## config.mk

```make
export PLATFORM = asap7
export DESIGN_NAME = bipi_program_loader
export DESIGN_NICKNAME = d
export VERILOG_FILES = /design/src/rtl/bipi_pkg.sv /design/src/rtl/loader_checksum.sv /design/src/rtl/bipi_program_loader.sv
export SDC_FILE = /design/constraint.sdc
export NUM_CORES = 1
export LEC_CHECK = 0
export BUFFER_PORTS_ARGS = -buffer_cell BUFx2_ASAP7_75t_R
export CAP_MARGIN = 20
export CORE_ASPECT_RATIO = 1.75
export CORE_MARGIN = 1.5
export CORE_UTILIZATION = 25
export CORNER = TC
export CTS_CLUSTER_DIAMETER = 40
export CTS_CLUSTER_SIZE = 20
export DETAILED_ROUTE_END_ITERATION = 10
export HOLD_SLACK_MARGIN = 3.0
export PLACE_DENSITY_LB_ADDON = 0.25
export SLEW_MARGIN = 15
export SYNTH_ARGS = -nofsm -noshare
export SYNTH_HDL_FRONTEND = slang
export SYNTH_SLANG_ARGS = --single-unit
```

## constraint.sdc

```tcl
# times in ps, capacitances in fF
create_clock -name i_clock -period 430 [get_ports i_clock]
set_clock_uncertainty 20 [all_clocks]
set_input_delay 86 -clock i_clock [delete_from_list [all_inputs] [get_ports i_clock]]
set_output_delay 86 -clock i_clock [all_outputs]
set_load 2 [all_outputs]
```

## src/rtl/bipi_pkg.sv

```systemverilog
// Shared BIPI definitions: instruction field layout, widths and opcodes.
// Used by the program loader and the instruction decoder so both agree on
// the word format.
package bipi_pkg;

    localparam int OPCODE_LENGTH    = 5;
    localparam int OPERAND_LENGTH   = 11;
    localparam int INSTR_WIDTH      = 16;
    localparam int BYTE_WIDTH       = 8;
    localparam int PROG_ADDR_LENGTH = 11;

    localparam int OPCODE_MSB  = 15;
    localparam int OPCODE_LSB  = 11;
    localparam int OPERAND_MSB = 10;
    localparam int OPERAND_LSB = 0;

    // Position of the opcode field inside the high byte of a word.
    localparam int HI_OPCODE_LSB = OPCODE_LSB - BYTE_WIDTH;

    typedef logic [OPCODE_LENGTH-1:0] opcode_t;

    localparam opcode_t OP_HALT = 5'b00000;
    localparam opcode_t OP_STO  = 5'b00001;
    localparam opcode_t OP_LD   = 5'b00010;
    localparam opcode_t OP_LDI  = 5'b00011;
    localparam opcode_t OP_ADD  = 5'b00100;
    localparam opcode_t OP_ADDI = 5'b00101;
    localparam opcode_t OP_SUB  = 5'b00110;
    localparam opcode_t OP_SUBI = 5'b00111;

    // True when the high byte of a word carries the HALT opcode.
    function automatic logic is_halt_hi(input logic [BYTE_WIDTH-1:0] hi);
        return hi[BYTE_WIDTH-1:HI_OPCODE_LSB] == OP_HALT;
    endfunction

endpackage

```

## src/rtl/loader_checksum.sv

```systemverilog
// Running mod-256 sum over program bytes, with clear and compare.
// Only instantiated when BIPI_LOADER_CHECKSUM_EN is defined.
module loader_checksum
    import bipi_pkg::*;
(
    input  logic                  i_clock,
    input  logic                  i_reset,
    input  logic                  i_clear,
    input  logic                  i_add,
    input  logic [BYTE_WIDTH-1:0] i_byte,
    output logic                  o_match
);

    logic [BYTE_WIDTH-1:0] r_sum;

    // Accumulate each program byte; clear at the start of a load.
    always_ff @(posedge i_clock) begin
        if (i_reset) begin
            r_sum <= '0;
        end else if (i_clear) begin
            r_sum <= '0;
        end else if (i_add) begin
            r_sum <= r_sum + i_byte;
        end
    end

    assign o_match = (r_sum == i_byte);

endmodule

```

## src/rtl/bipi_program_loader.sv

```systemverilog
// Serial program loader: assembles high/low UART bytes into 16-bit words,
// writes them to program memory from address 0, stops at HALT and then
// releases the CPU from reset.
// Optional: define BIPI_LOADER_CHECKSUM_EN to require a trailing mod-256
// checksum byte after HALT before the CPU is released.
//
// state   | meaning
// IDLE    | waiting for i_start
// LOAD_HI | waiting for the high byte (opcode + operand[10:8])
// LOAD_LO | waiting for the low byte; writes the word on arrival
// CHECK   | waiting for the checksum byte (checksum build only)
// DONE    | program loaded, CPU running
// ERROR   | memory full without HALT, or checksum mismatch
module bipi_program_loader
    import bipi_pkg::*;
#(
    parameter int ADDR_LENGTH = PROG_ADDR_LENGTH
) (
    input  logic                   i_clock,
    input  logic                   i_reset,
    input  logic [BYTE_WIDTH-1:0]  i_rx_data,
    input  logic                   i_rx_valid,
    input  logic                   i_start,
    output logic                   o_wr_en,
    output logic [ADDR_LENGTH-1:0] o_wr_addr,
    output logic [INSTR_WIDTH-1:0] o_wr_data,
    output logic [ADDR_LENGTH:0]   o_word_count,
    output logic                   o_busy,
    output logic                   o_done,
    output logic                   o_error,
    output logic                   o_cpu_reset
);

    typedef enum logic [2:0] {
        S_IDLE    = 3'd0,
        S_LOAD_HI = 3'd1,
        S_LOAD_LO = 3'd2,
`ifdef BIPI_LOADER_CHECKSUM_EN
        S_CHECK   = 3'd3,
`endif
        S_DONE    = 3'd4,
        S_ERROR   = 3'd5
    } state_t;

    localparam logic [ADDR_LENGTH-1:0] ADDR_LAST = '1;
    localparam logic [ADDR_LENGTH-1:0] ADDR_ONE  = 1;
    localparam logic [ADDR_LENGTH:0]   COUNT_ONE = 1;

    state_t                  r_state;
    state_t                  w_state_next;
    logic                    w_start_load;
    logic                    w_accept_hi;
    logic                    w_write;
    logic [BYTE_WIDTH-1:0]   r_hi;
    logic [ADDR_LENGTH-1:0]  r_addr;
    logic [ADDR_LENGTH:0]    r_word_count;
    logic                    r_wr_en;
    logic [ADDR_LENGTH-1:0]  r_wr_addr;
    logic [INSTR_WIDTH-1:0]  r_wr_data;
    logic                    r_busy;
    logic                    r_done;
    logic                    r_error;
    logic                    r_cpu_reset;

`ifdef BIPI_LOADER_CHECKSUM_EN
    logic w_chk_add;
    logic w_chk_match;

    assign w_chk_add = i_rx_valid && (r_state == S_LOAD_HI || r_state == S_LOAD_LO);

    loader_checksum u_checksum (
        .i_clock (i_clock),
        .i_reset (i_reset),
        .i_clear (w_start_load),
        .i_add   (w_chk_add),
        .i_byte  (i_rx_data),
        .o_match (w_chk_match)
    );
`endif

    // State register.
    always_ff @(posedge i_clock) begin
        if (i_reset) begin
            r_state <= S_IDLE;
        end else begin
            r_state <= w_state_next;
        end
    end

    // Next-state and per-cycle datapath controls.
    always_comb begin
        w_state_next = r_state;
        w_start_load = 1'b0;
        w_accept_hi  = 1'b0;
        w_write      = 1'b0;
        case (r_state)
            S_IDLE, S_DONE, S_ERROR: begin
                if (i_start) begin
                    w_start_load = 1'b1;
                    w_state_next = S_LOAD_HI;
                end
            end
            S_LOAD_HI: begin
                if (i_rx_valid) begin
                    w_accept_hi  = 1'b1;
                    w_state_next = S_LOAD_LO;
                end
            end
            S_LOAD_LO: begin
                if (i_rx_valid) begin
                    w_write = 1'b1;
                    if (is_halt_hi(r_hi)) begin
`ifdef BIPI_LOADER_CHECKSUM_EN
                        w_state_next = S_CHECK;
`else
                        w_state_next = S_DONE;
`endif
                    end else if (r_addr == ADDR_LAST) begin
                        w_state_next = S_ERROR;
                    end else begin
                        w_state_next = S_LOAD_HI;
                    end
                end
            end
`ifdef BIPI_LOADER_CHECKSUM_EN
            S_CHECK: begin
                if (i_rx_valid) begin
                    w_state_next = w_chk_match ? S_DONE : S_ERROR;
                end
            end
`endif
            default: w_state_next = S_IDLE;
        endcase
    end

    // Word assembly, address/count tracking and the registered write port.
    always_ff @(posedge i_clock) begin
        if (i_reset) begin
            r_hi         <= '0;
            r_addr       <= '0;
            r_word_count <= '0;
            r_wr_en      <= 1'b0;
            r_wr_addr    <= '0;
            r_wr_data    <= '0;
        end else begin
            r_wr_en <= w_write;
            if (w_start_load) begin
                r_addr       <= '0;
                r_word_count <= '0;
            end
            if (w_accept_hi) begin
                r_hi <= i_rx_data;
            end
            if (w_write) begin
                r_wr_addr    <= r_addr;
                r_wr_data    <= {r_hi, i_rx_data};
                r_addr       <= r_addr + ADDR_ONE;
                r_word_count <= r_word_count + COUNT_ONE;
            end
        end
    end

    // Status flags track the state one cycle late, so the CPU is released
    // only after the HALT write strobe has completed.
    always_ff @(posedge i_clock) begin
        if (i_reset) begin
            r_busy      <= 1'b0;
            r_done      <= 1'b0;
            r_error     <= 1'b0;
            r_cpu_reset <= 1'b1;
        end else begin
`ifdef BIPI_LOADER_CHECKSUM_EN
            r_busy      <= (r_state == S_LOAD_HI) || (r_state == S_LOAD_LO) || (r_state == S_CHECK);
`else
            r_busy      <= (r_state == S_LOAD_HI) || (r_state == S_LOAD_LO);
`endif
            r_done      <= (r_state == S_DONE);
            r_error     <= (r_state == S_ERROR);
            r_cpu_reset <= (r_state != S_DONE);
        end
    end

    assign o_wr_en      = r_wr_en;
    assign o_wr_addr    = r_wr_addr;
    assign o_wr_data    = r_wr_data;
    assign o_word_count = r_word_count;
    assign o_busy       = r_busy;
    assign o_done       = r_done;
    assign o_error      = r_error;
    assign o_cpu_reset  = r_cpu_reset;

endmodule
```

# == Word level (Yosys, flattened, before mapping) ==
# Index checks and enable logic that the tools add are counted.
# word_totals
input_bits,12
output_inout_bits,44
reg_bits,66
wordCells,43
# classes
n_reduce_logical,6
eq_ne,9
n_addsub,2
mux,15
# ops
op,n
two-way mux 12 bit,2
two-way mux 11 bit,2
two-way mux 3 bit,5
"adder 12 x 1 -> 12 bit, second input constant",1
"adder 11 x 1 -> 11 bit, second input constant",1
"== test 11 bit, second input constant",1
case mux 3 bit (3 select lines),1
"== test 3 bit, second input constant",2
"inequality test 2 bit, second input constant",3
logical NOT 5 bit,1
two-way mux 1 bit,5
"== test 3 x 1 -> 1 bit, second input constant",1
"== test 3 x 2 -> 1 bit, second input constant",1
logical NOT 3 bit,1
"inequality test 3 bit, second input constant",1
AND reduction 3 bit,1
OR reduction 3 bit,1
nonzero test 2 bit,1
logical OR 1 bit,1

# == Depth between registers and ports, before layout ==
# Gate-level depths: netlist (run 1).
# depth
ltp_word,5
mapped_depth,8
ltp_nobuf,6

# == Worst setup path before layout (run 1) ==
# OpenSTA, ideal clock, no wires.
# synth_path
path_type,reg-to-reg
startpoint,"reg r_word_count[0], in the netlist o_word_count[0]"
endpoint,"reg r_word_count[9], in the netlist o_word_count[9]"
period_less_slack_ps,301.3
path_buffers,0
stages_incl_launch_ff,6
setup_ps,21.4
t_required_ps,388.6
slack_ps,128.7
t_arrival_ps,259.9
path_cell_list,DFFHQNx1 OR5x1 OR3x1 OR4x1 OR3x1 OAI21x1
# synth_via
elab_chain_cells,2
# synth_rtl
item,line_no,rtl
start: declaration,bipi_program_loader.sv:56,logic [ADDR_LENGTH:0] r_word_count;
start signal: assignment,bipi_program_loader.sv:158,r_word_count <= r_word_count + COUNT_ONE;
adder 12 x 1 -> 12 bit,bipi_program_loader.sv:158,
two-way mux 12 bit,bipi_program_loader.sv:154,if (w_write) begin
# Every way passes these cells.
# A chain may end at the register's enable or synchronous reset.

# == Worst setup path in the final report (run 1) ==
# layout_path
startpoint,reg r_state[1]
endpoint,reg r_addr[1]
# layout_via
elab_chain_cells,4
# layout_rtl
item,line_no,rtl
start: declaration,bipi_program_loader.sv:49,state_t r_state;
start signal: assignment,bipi_program_loader.sv:86,r_state <= w_state_next;
== test 3 bit or logical NOT 3 bit (tied branches),bipi_program_loader.sv:96,case (r_state)
OR reduction 3 bit,bipi_program_loader.sv:96,
two-way mux 1 bit,bipi_program_loader.sv:96,
nonzero test 2 bit (no line),-,
end signal: assignment,bipi_program_loader.sv:157,r_addr <= r_addr + ADDR_ONE;
end: declaration,bipi_program_loader.sv:55,logic [ADDR_LENGTH-1:0] r_addr;
# Parallel ways exist; a longest one is shown, timed or not.

==> results of run 1 <==
## power by group
| group | internal, uW | leakage (uW) | switching, uW |
|---|---|---|---|
| clock network | 46.5 | 0.00183 | 77.1 |
| logic | 16.1 | 0.0299 | 19.9 |
| registers | 189 | 0.0145 | 4.81 |
## Yosys cell counts (all sizes together), types with 6 or more instances
library cell,n
AOI21,14
AO21,16
OA21,13
OA211,32
NAND2,36
INV,61
OAI21,6
DFFHQN,66
OR2,12
OR3,21
NOR2,9
BUF,20
## sequential cells by signal, summed over array words and instances, names as in the netlist
signal / cells
o_wr_data: 16
o_busy: 1
o_cpu_reset: 1
o_word_count: 12
r_addr: 11
r_state: 3
r_hi: 8
o_wr_addr: 11
o_wr_en: 1
o_error: 1
o_done: 1
## logic make-up after synthesis
kind of cell              after synthesis  synth area share (%)
and+or+nand+nor                        95                  20.4
AOI/OAI and AO/OA                      88                  23.3
buffers and inverters                  81                  10.0
DFF                                    66                  45.9
xor gates and xnor gates                1                 0.382
## final timing paths
| path | from | endpoint | slack, ps | cells past startpoint |
|---|---|---|---|---|
| max | r_state[1] | r_addr[1] | 106 | 6 |
| min | o_word_count[11] | o_word_count[11] | 31 | 1 |
| max reg2reg | r_state[1] | r_addr[1] | 106 | 6 |
| min reg2reg | o_word_count[11] | o_word_count[11] | 31 | 1 |
## layer usage
layer | up-vias | track usage (%) | wire [um]
M1 | 1203 | - | -
M2 | 1555 | 8.40 | 329
M3 | 123 | 9.37 | 479
M4 | 43 | 1.63 | 59
M5 | 0 | 2.14 | 43
M6 | 0 | 0 | 0
M7 | - | 0 | 0
## area by class of cell
cell class	count	area (um2)
clock buffers	9	0.919
clock inverters	7	0.846
fillers	805	116
inverters	61	2.70
multi-input cells	184	18.5
flip-flops and latches	66	19.2
well taps	126	3.67
repair buffers	60	4.51
## worst max-delay path, stage by stage (launching register included)
cell,delay [ps]
DFFHQNx1,80
INVx2,24
AND4x2,63
BUFx6f,50
NAND2x1,22
AO21x1,28
AOI21x1,12
## stage by stage
step | cells | util [%] | setup slack [ps]
after floorplan | 331 | - | 129
after global placement | 497 | 29.2 | 102
after detailed placement | 497 | 29.2 | 100
after CTS | 513 | 30.3 | 106
after global routing | 513 | 30.3 | 95.4
final | 513 | 30.3 | 106
## placed cells by master (no fill, tap or decap)
| master | synthesis | layout |
|---|---|---|
| DFFHQNx1 | 66 | 66 |
| INVx1 | 59 | 59 |
| BUFx2 | 17 | 55 |
| NAND2x1 | 36 | 36 |
| OA211x2 | 32 | 32 |
| OR3x1 | 21 | 21 |
| AO21x1 | 16 | 16 |
| AOI21x1 | 14 | 14 |
| OA21x2 | 13 | 13 |
| OR2x2 | 12 | 12 |
| NOR2x1 | 9 | 9 |
| BUFx4 | 0 | 9 |
| OAI21x1 | 6 | 6 |
| OR4x1 | 5 | 5 |
| AND3x1 | 5 | 5 |
| OR5x1 | 4 | 4 |
| BUFx3 | 3 | 4 |
| AO32x1 | 3 | 3 |
| INVx5 | 0 | 3 |
| INVx3 | 0 | 3 |
| INVx2 | 2 | 2 |
| OA22x2 | 2 | 2 |
| AND4x2 | 1 | 1 |
| AND5x1 | 1 | 1 |
| AND4x1 | 1 | 1 |
| AO221x1 | 1 | 1 |
| XOR2x2 | 1 | 1 |
| AOI211x1 | 1 | 1 |
| CKINVDCx5p33 | 0 | 1 |
| BUFx6f | 0 | 1 |
==> metrics.md, run 1 <==
| Metric | Value |
|---|---|
| Status | `complete, no violations` |
| GR Overflow Total | `0` |
| CTS H-tree depth | `3` |
| Clock sinks | `66` |
| Placed cell areas | `48.6 um2` |
| Post-layout nets | `394` |
| Synthesized area | `41.9 um2` |
| Vias | `2924` |
| Share of the synthesized area in the top cell type | `45.9%` |
| P_leak | `0.0462 uW` |
| Cells after Synth | `331` |
| Vias in the first global route | `2809` |
| 1st-pass router iterations | `4` |
| Main flop type after synthesis | `DFFHQNx1` |
| Clock Tree Root | `BUFx4` |
| CTS Hold Bufs | `0` |
| # IOs | `56` |
| Setup bufs post-CTS | `0` |
| Arrival time worst endpoint | `354 ps` |
| Layout area overhead | `20.1%` |
| Starting Density | `25.2%` |
| Setup_tns | `0 ps` |
| Layout cell share with drive strength beyond 1 | `35.9%` |
| Avg WL per Cell | `1.78 um` |
| Worst Hold Class | `reg2reg` |
| Finished Cell Area | `50.4 um2` |
| Synth unique cells | `25` |
| Avg Inst Size Synth | `0.127 um2` |
| Slew HR | `52.8%` |
| Hold Slack | `30.8 ps` |
| CP Max Fanout | `42` |
| Syn. warnings | `1` |
| Critical Path RT | `460 ps` |
| CTS tree | `built` |
| GRT Util Overall | `4.43%` |
| Worst-path clk slew | `24 ps` |
| 1st-iter DRT viols | `119` |
| Site row count | `63` |
| Total power per unit cell area | `7020 nW/um2` |
| RD Place Congestion | `0.500` |
| Setup CP Type | `reg2reg` |
| Final setup viols | `0` |
| FFs w/ async S/R, synth | `0%` |
| Detailed placement HPWL | `663 um` |
| Final hold viol count | `0` |
| Achievable Freq | `3.08 GHz` |
| Fin. max-slew vios | `0` |
| Fin crit share | `75.4%` |
| Flops & latches, synth | `66` |
| Die Width | `12.8 um` |
| DR vias/cell | `5.70` |
| CTS resizes | `0` |
| Yosys top cell by area | `DFFHQNx1` |
| Drt drc | `0` |
| Die footprint | `258 um2` |
| Die Y | `20.1 um` |
| Crit path time final | `324 ps` |
| Critical Path Start Type | `register` |
| Register area share after synthesis | `45.9%` |
| Largest net degree at the start of global routing | `43` |
| Slew @ Worst Pin | `151 ps` |
| Largest cells by area after synthesis | `DFFHQNx1 (46%), OA211x2 (8.9%), NAND2x1 (7.5%)` |
| Peak supply drop | `1.88 mV` |
| Synthesized Nets | `343` |
| Tot Pwr | `354 uW` |
| Diode count | `0` |
| Clk buf depth | `2` |
| Core ar. | `166 um2` |
| Post-DRT Antenna Nets | `0` |
| Max cap viols | `0` |
| Worst-skew pair later-pin latency | `65 ps` |
| DRT Wirelength | `911 um` |
| CP endpoint kind | `register` |
| RSZ-0062 raised after global routing | `no` |
| # port buffers | `55` |
| First-pass GRT wire length | `1.45 mm` |
| Num CTS Buffers | `9` |
No activity file was read; power rests on OpenSTA's default activity.
==> run 2: changes to the inputs <==
==> constraint.sdc (replaced) <==
# times in ps, capacitances in fF
create_clock -name i_clock -period 302 [get_ports i_clock]
set_clock_uncertainty 20 [all_clocks]
set_input_delay 60.4 -clock i_clock [delete_from_list [all_inputs] [get_ports i_clock]]
set_output_delay 60.4 -clock i_clock [all_outputs]
set_load 2 [all_outputs]
==> run 2 against run 1 <==
  * First-iteration DRC count is 58% lower
  * Largest cell class unchanged
  * Maximum frequency is 15% higher
  * Clock-buffer cell count is 4 higher
  * Clock power is 71% higher
  * Power is 53% higher
  * Register-to-register slack worse by 87 ps
  * Via count is 3.7% higher
  * Critical endpoint is now o_wr_data[13]
  * Non-clock buffer count is 18 higher
  * Combinational power is 55% higher
==> metrics.md, run 2 (synthesis gave the netlist of run 1 again) <==
| Metric | Value |
|---|---|
| # IOs | `56 (unchanged)` |
| GRT Util Overall | `4.58% (+0.14 points)` |
| CP Max Fanout | `31 (-26%)` |
| 1st-iter DRT viols | `50 (-58%)` |
| Crit path time final | `283 ps (-41.3 ps)` |
| Layout area overhead | `24.8%` |
| First-pass GRT wire length | `1.49 mm (+2.8%)` |
| Avg WL per Cell | `1.79 um (+0.62%)` |
| Status | `complete, no violations` |
| Slew @ Worst Pin | `71.7 ps (-79.4 ps)` |
| # port buffers | `55 (unchanged)` |
| Detailed placement HPWL | `711 um (+7.4%)` |
| Clk buf depth | `2 (unchanged)` |
| Layout cell share with drive strength beyond 1 | `38.6% (+2.7 points)` |
| Fin. max-slew vios | `0 (unchanged)` |
| Vias in the first global route | `3000 (+6.8%)` |
| Die Width | `12.8 um (unchanged)` |
| Setup bufs post-CTS | `0 (unchanged)` |
| P_leak | `0.0508 uW (+9.9%)` |
| Max cap viols | `0 (unchanged)` |
| Worst-skew pair later-pin latency | `64 ps (about the same)` |
| Drt drc | `0 (unchanged)` |
| DR vias/cell | `5.72 (+0.33%)` |
| Commonest non-fill, non-tap cell in the layout | `DFFHQNx1` |
| Num CTS Buffers | `9 (unchanged)` |
| Hold Slack | `8.64 ps (-22.1 ps)` |
| CP endpoint kind | `register` |
| Post-layout nets | `412 (+4.6%)` |
| Worst Hold Class | `in2reg` |
| 1st-pass router iterations | `3 (-1)` |
| Largest net degree at the start of global routing | `36 (-16%)` |
| Achievable Freq | `3.53 GHz (+15%)` |
| Diode count | `0 (unchanged)` |
| Reg2reg start | `r_state[2]` |
| DRT Wirelength | `947 um (+4.0%)` |
| RSZ-0062 raised after global routing | `no` |
| Final setup viols | `0 (unchanged)` |
| Worst-path clk slew | `24 ps (about the same)` |
| CTS tree | `built` |
| Setup CP Type | `reg2reg` |
| Post-DRT Antenna Nets | `0 (unchanged)` |
| Peak supply drop | `3.32 mV (+76%)` |
| Clock sinks | `66 (unchanged)` |
| Final hold viol count | `0 (unchanged)` |
| Arrival time worst endpoint | `322 ps (-33 ps)` |
| Starting Density | `25.2% (unchanged)` |
| Fin crit share | `93.7% (+18 points)` |
| Core ar. | `166 um2 (unchanged)` |
| Slew HR | `77.6% (+25 points)` |
| CTS H-tree depth | `3 (unchanged)` |
| Max reg flops | `16 (unchanged)` |
| Launch point of the worst hold path | `i_rx_data[7]` |
| Tot Pwr | `543 uW (+53%)` |
| CTS Hold Bufs | `0 (unchanged)` |
| Setup_tns | `0 ps (unchanged)` |
| Commonest cells after routing, fill and taps aside | `DFFHQNx1 (66), INVx1 (59), BUFx2 (55)` |
| CTS resizes | `0 (unchanged)` |
| Site row count | `63 (unchanged)` |
| Vias | `3031 (+3.7%)` |
| Total power per unit cell area | `10400 nW/um2 (+48%)` |
| Clock Tree Root | `BUFx4` |
| RD Place Congestion | `0.522 (+4.4%)` |
| Critical Path RT | `341 ps (-120 ps)` |
| GR Overflow Total | `0 (unchanged)` |
| Die footprint | `258 um2 (unchanged)` |
| Critical Path Start Type | `register` |
| Worst Setup SP | `r_state[2]` |
| Die Y | `20.1 um (unchanged)` |
[run 2: power breakdown]
group          total, uW  internal [uW]  leakage (uW)  switching (uW)
Combinational       55.7           25.4        0.0337            30.2
Sequential           275            270        0.0145            5.59
Clock                212            115       0.00258            96.5
Total                543            410        0.0508             132
[run 2: area by class of cell]
cell class | instances | area (um2)
Fill cell | 787 | 114
Timing Repair Buffer | 78 | 6.25
Tap cell | 126 | 3.67
Clock buffer | 13 | 1.79
Sequential cell | 66 | 19.2
Inverter | 61 | 2.70
Clock inverter | 2 | 0.175
Multi-Input combinational cell | 184 | 18.5
[run 2: worst paths after layout]
check | cells after the start | endpoint | slack (ps)
worst max-delay path | 5 | o_wr_data[13] | 19
worst min-delay path | 2 | r_hi[7] | 9
worst max register to register | 5 | o_wr_data[13] | 19
worst min register to register | 1 | o_word_count[11] | 31
[run 2: per-layer routing]
metal / GRT usage (%) / wire length [um]
M2: 7.59 / 310
M3: 10.5 / 525
M4: 1.69 / 66
M5: 2.23 / 44
M6: 0 / 0
M7: 0 / 0
[run 2: critical path: stages (launching register included)]
cell and delay, ps:
DFFHQNx1 74, AND4x2 54, BUFx10 34, BUFx3 39, NAND2x1 11, OA211x2 36
[run 2: stage by stage]
| step | cells | utilization (%) | worst slack, ps | area, um2 |
|---|---|---|---|---|
| after floorplan | 331 | - | 0.708 | 41.9 |
| after global placement | 515 | 30.3 | 23.1 | 50.4 |
| after detailed placement | 515 | 30.3 | 21.2 | 50.4 |
| after CTS | 530 | 31.5 | 22.7 | 52.3 |
| after global routing | 530 | 31.5 | 15.4 | 52.3 |
| final | 530 | 31.5 | 19.0 | 52.3 |
==> run 3: changes to the inputs <==
==> constraint.sdc (replaced) <==
# times in ps, capacitances in fF
create_clock -name i_clock -period 230 [get_ports i_clock]
set_clock_uncertainty 20 [all_clocks]
set_input_delay 46 -clock i_clock [delete_from_list [all_inputs] [get_ports i_clock]]
set_output_delay 46 -clock i_clock [all_outputs]
set_load 2 [all_outputs]
==> run 3 against run 2 <==
  * The flow now finishes with violations (setup timing)
  * Die area stayed put
  * Routed wire length rose by 9.8%
  * Sequential share of layout area down 6.4 points
  * Register-to-register slack lost 54 ps
  * Non-clock buffer count is 86 higher
  * Core utilization increased by 6.6 points
  * Maximum frequency increased by 6.8%
  * Via count up 13%
  * Critical path type unchanged
  * Highest routed layer unchanged
==> metrics.md, run 3 (synthesis gave the netlist of run 1 again) <==
| Metric | Value |
|---|---|
| Status | `complete, but fails checks` |
| Violated checks | `setup timing` |
| Largest net degree at the start of global routing | `36 (unchanged)` |
| CP endpoint kind | `register` |
| Register Area | `19.2 um2 (unchanged)` |
| CTS tree | `built` |
| Fin. max-slew vios | `0 (unchanged)` |
| RD Place Congestion | `0.509 (-2.6%)` |
| # port buffers | `55 (unchanged)` |
| Sequential share of power | `47.7% (-3.0 points)` |
| Sw Ratio | `26.3% (+1.9 points)` |
| Drt drc | `0 (unchanged)` |
| Max reg flops | `16 (unchanged)` |
| Core Util, Final | `38.1% (+6.6 points)` |
| GR Overflow Total | `0 (unchanged)` |
| Die Width | `12.8 um (unchanged)` |
| Commonest cells after routing, fill and taps aside | `BUFx3 (82), DFFHQNx1 (66), INVx1 (49), BUFx2 (49), OA211x2 (32)` |
| Num CTS Buffers | `9 (unchanged)` |
| Commonest non-fill, non-tap cell in the layout | `BUFx3` |
| Starting Density | `25.2% (unchanged)` |
| GRT Util Overall | `4.97% (+0.40 points)` |
| Avg WL per Cell | `1.68 um (-5.8%)` |
| Critical Path RT | `269 ps (-71 ps)` |
| Post-layout nets | `499 (+21%)` |
| Post-DRT Antenna Nets | `0 (unchanged)` |
| Clock Tree Root | `BUFx4` |
| Worst-path clk slew | `26 ps (+2 ps)` |
| Critical Path Start Type | `register` |
| Comb power frac | `14.0% (+3.7 points)` |
| Max cap viols | `0 (unchanged)` |
| Final Worst Setup Slack | `-35.0 ps (-54.0 ps)` |
| Slowest cell on the critical path | `DFFHQNx1` |
| Slew HR | `81.2% (+3.6 points)` |
| CP Max Fanout | `4 (-87%)` |
| Diode count | `0 (unchanged)` |
| P_leak | `0.0767 uW (+51%)` |
| Setup_tns | `-1317 ps (-1317 ps)` |
| 1st-iter DRT viols | `74 (+48%)` |
| Total power per unit cell area | `11900 nW/um2 (+15%)` |
| Worst Hold Class | `in2reg` |
| Multi-input gate area | `19.2 um2 (+3.7%)` |
| CP Cell Sequence | `OR5x1 -> BUFx3 -> BUFx3 -> OR5x1 -> INVx1 -> OA21x2 -> OAI21x1` |
| Slew @ Worst Pin | `60.2 ps (-11.4 ps)` |
| First-pass GRT wire length | `1.62 mm (+8.9%)` |
| NetSw | `198 uW (+50%)` |
| Setup CP Type | `reg2reg` |
| Detailed placement HPWL | `748 um (+5.2%)` |
| Layout area overhead | `51.0%` |
| RSZ-0062 raised after global routing | `yes` |
| Internal power | `555 uW (+35%)` |
| Core ar. | `166 um2 (unchanged)` |
| DRT Wirelength | `1.04 mm (+9.8%)` |
| Fin crit share | `115% (+22 points)` |
| Achievable Freq | `3.77 GHz (+6.8%)` |
| Site row count | `63 (unchanged)` |
| CTS H-tree depth | `3 (unchanged)` |
| 1st-pass router iterations | `2 (-1)` |
| Peak supply drop | `4.75 mV (+43%)` |
| Die Y | `20.1 um (unchanged)` |
| Crit path buf inv count | `3 (+1)` |
| Crit path max-delay family | `simple AND/OR/NAND/NOR gates` |
| Final setup viols | `68 (+68)` |
| Die footprint | `258 um2 (unchanged)` |
| Hold Slack | `8.72 ps (+0.0830 ps)` |
| # IOs | `56 (unchanged)` |
| Vias | `3439 (+13%)` |
| Clock sinks | `66 (unchanged)` |
| Fill cells | `835 (+6.1%)` |
| Layout cell share with drive strength beyond 1 | `53.3% (+15 points)` |
| Final hold viol count | `0 (unchanged)` |
| Clk buf depth | `2 (unchanged)` |
| Crit path time final | `265 ps (-18.0 ps)` |
| DR vias/cell | `5.56 (-2.7%)` |
| Max stage delay on crit path | `56 ps (-18 ps)` |
| Arrival time worst endpoint | `304 ps (-17 ps)` |
| Worst-skew pair later-pin latency | `64 ps (about the same)` |
| Vias in the first global route | `3426 (+14%)` |
| Clock power frac | `38.4% (-0.6 points)` |
run 3: worst paths after layout:
path | slack, ps | endpoint | start | cells after the start
setup / recovery | -35 | o_word_count[9] | o_word_count[3] | 7
setup reg to reg | -35 | o_word_count[9] | o_word_count[3] | 7
hold reg to reg | 45 | o_word_count[11] | o_word_count[11] | 2
hold / removal | 9 | r_hi[7] | i_rx_data[7] | 3
run 3: area by class of cell:
cell class	count	area share [%]
well taps	126	5.80
flip-flops and latches	66	30.4
clock buffers	11	2.46
multi-input cells	185	30.3
inverters	61	4.65
clock inverters	5	0.806
repair buffers	164	25.6
run 3: power by group through the flow:
stage          combinational [uW]  sequential [uW]  clock, uW
2_1_floorplan                64.2              374          0
3_3_place_gp                 85.8              374          0
3_5_place_dp                 86.1              374          0
4_1_cts                       102              359        294
5_1_grt                       111              359        304
6_report                      105              359        289
run 3: per-layer routing:
layer	up-vias	wire length (um)	track usage [%]
M3	131	595	11.8
M5	0	46	2.30
M7	-	0	0
M4	45	46	1.26
M2	1849	351	8.48
M6	0	0	0
M1	1414	-	-
run 3: timing repair:
action	in CTS	in global routing
endpoints found under the setup margin	71	78
hold buffers	10	0
endpoints found under the hold margin	11	0
pin swaps	23	15
setup buffers	25	13
resized for setup	57	14
gates cloned	4	0
run 3: through the flow:
stage               area (um2)  std cells  setup WS, ps  total power [uW]
floorplan                 43.3        331         -71.3               439
global placement          54.4        553         -36.0               460
detailed placement        54.4        553         -38.9               460
CTS                       62.0        606         -35.2               756
global route              63.3        618         -39.4               774
finish                    63.3        618         -35.0               753
run 3: worst min-delay path: stages:
cell and delay (ps):
BUFx2 15, BUFx2 18, OA211x2 30
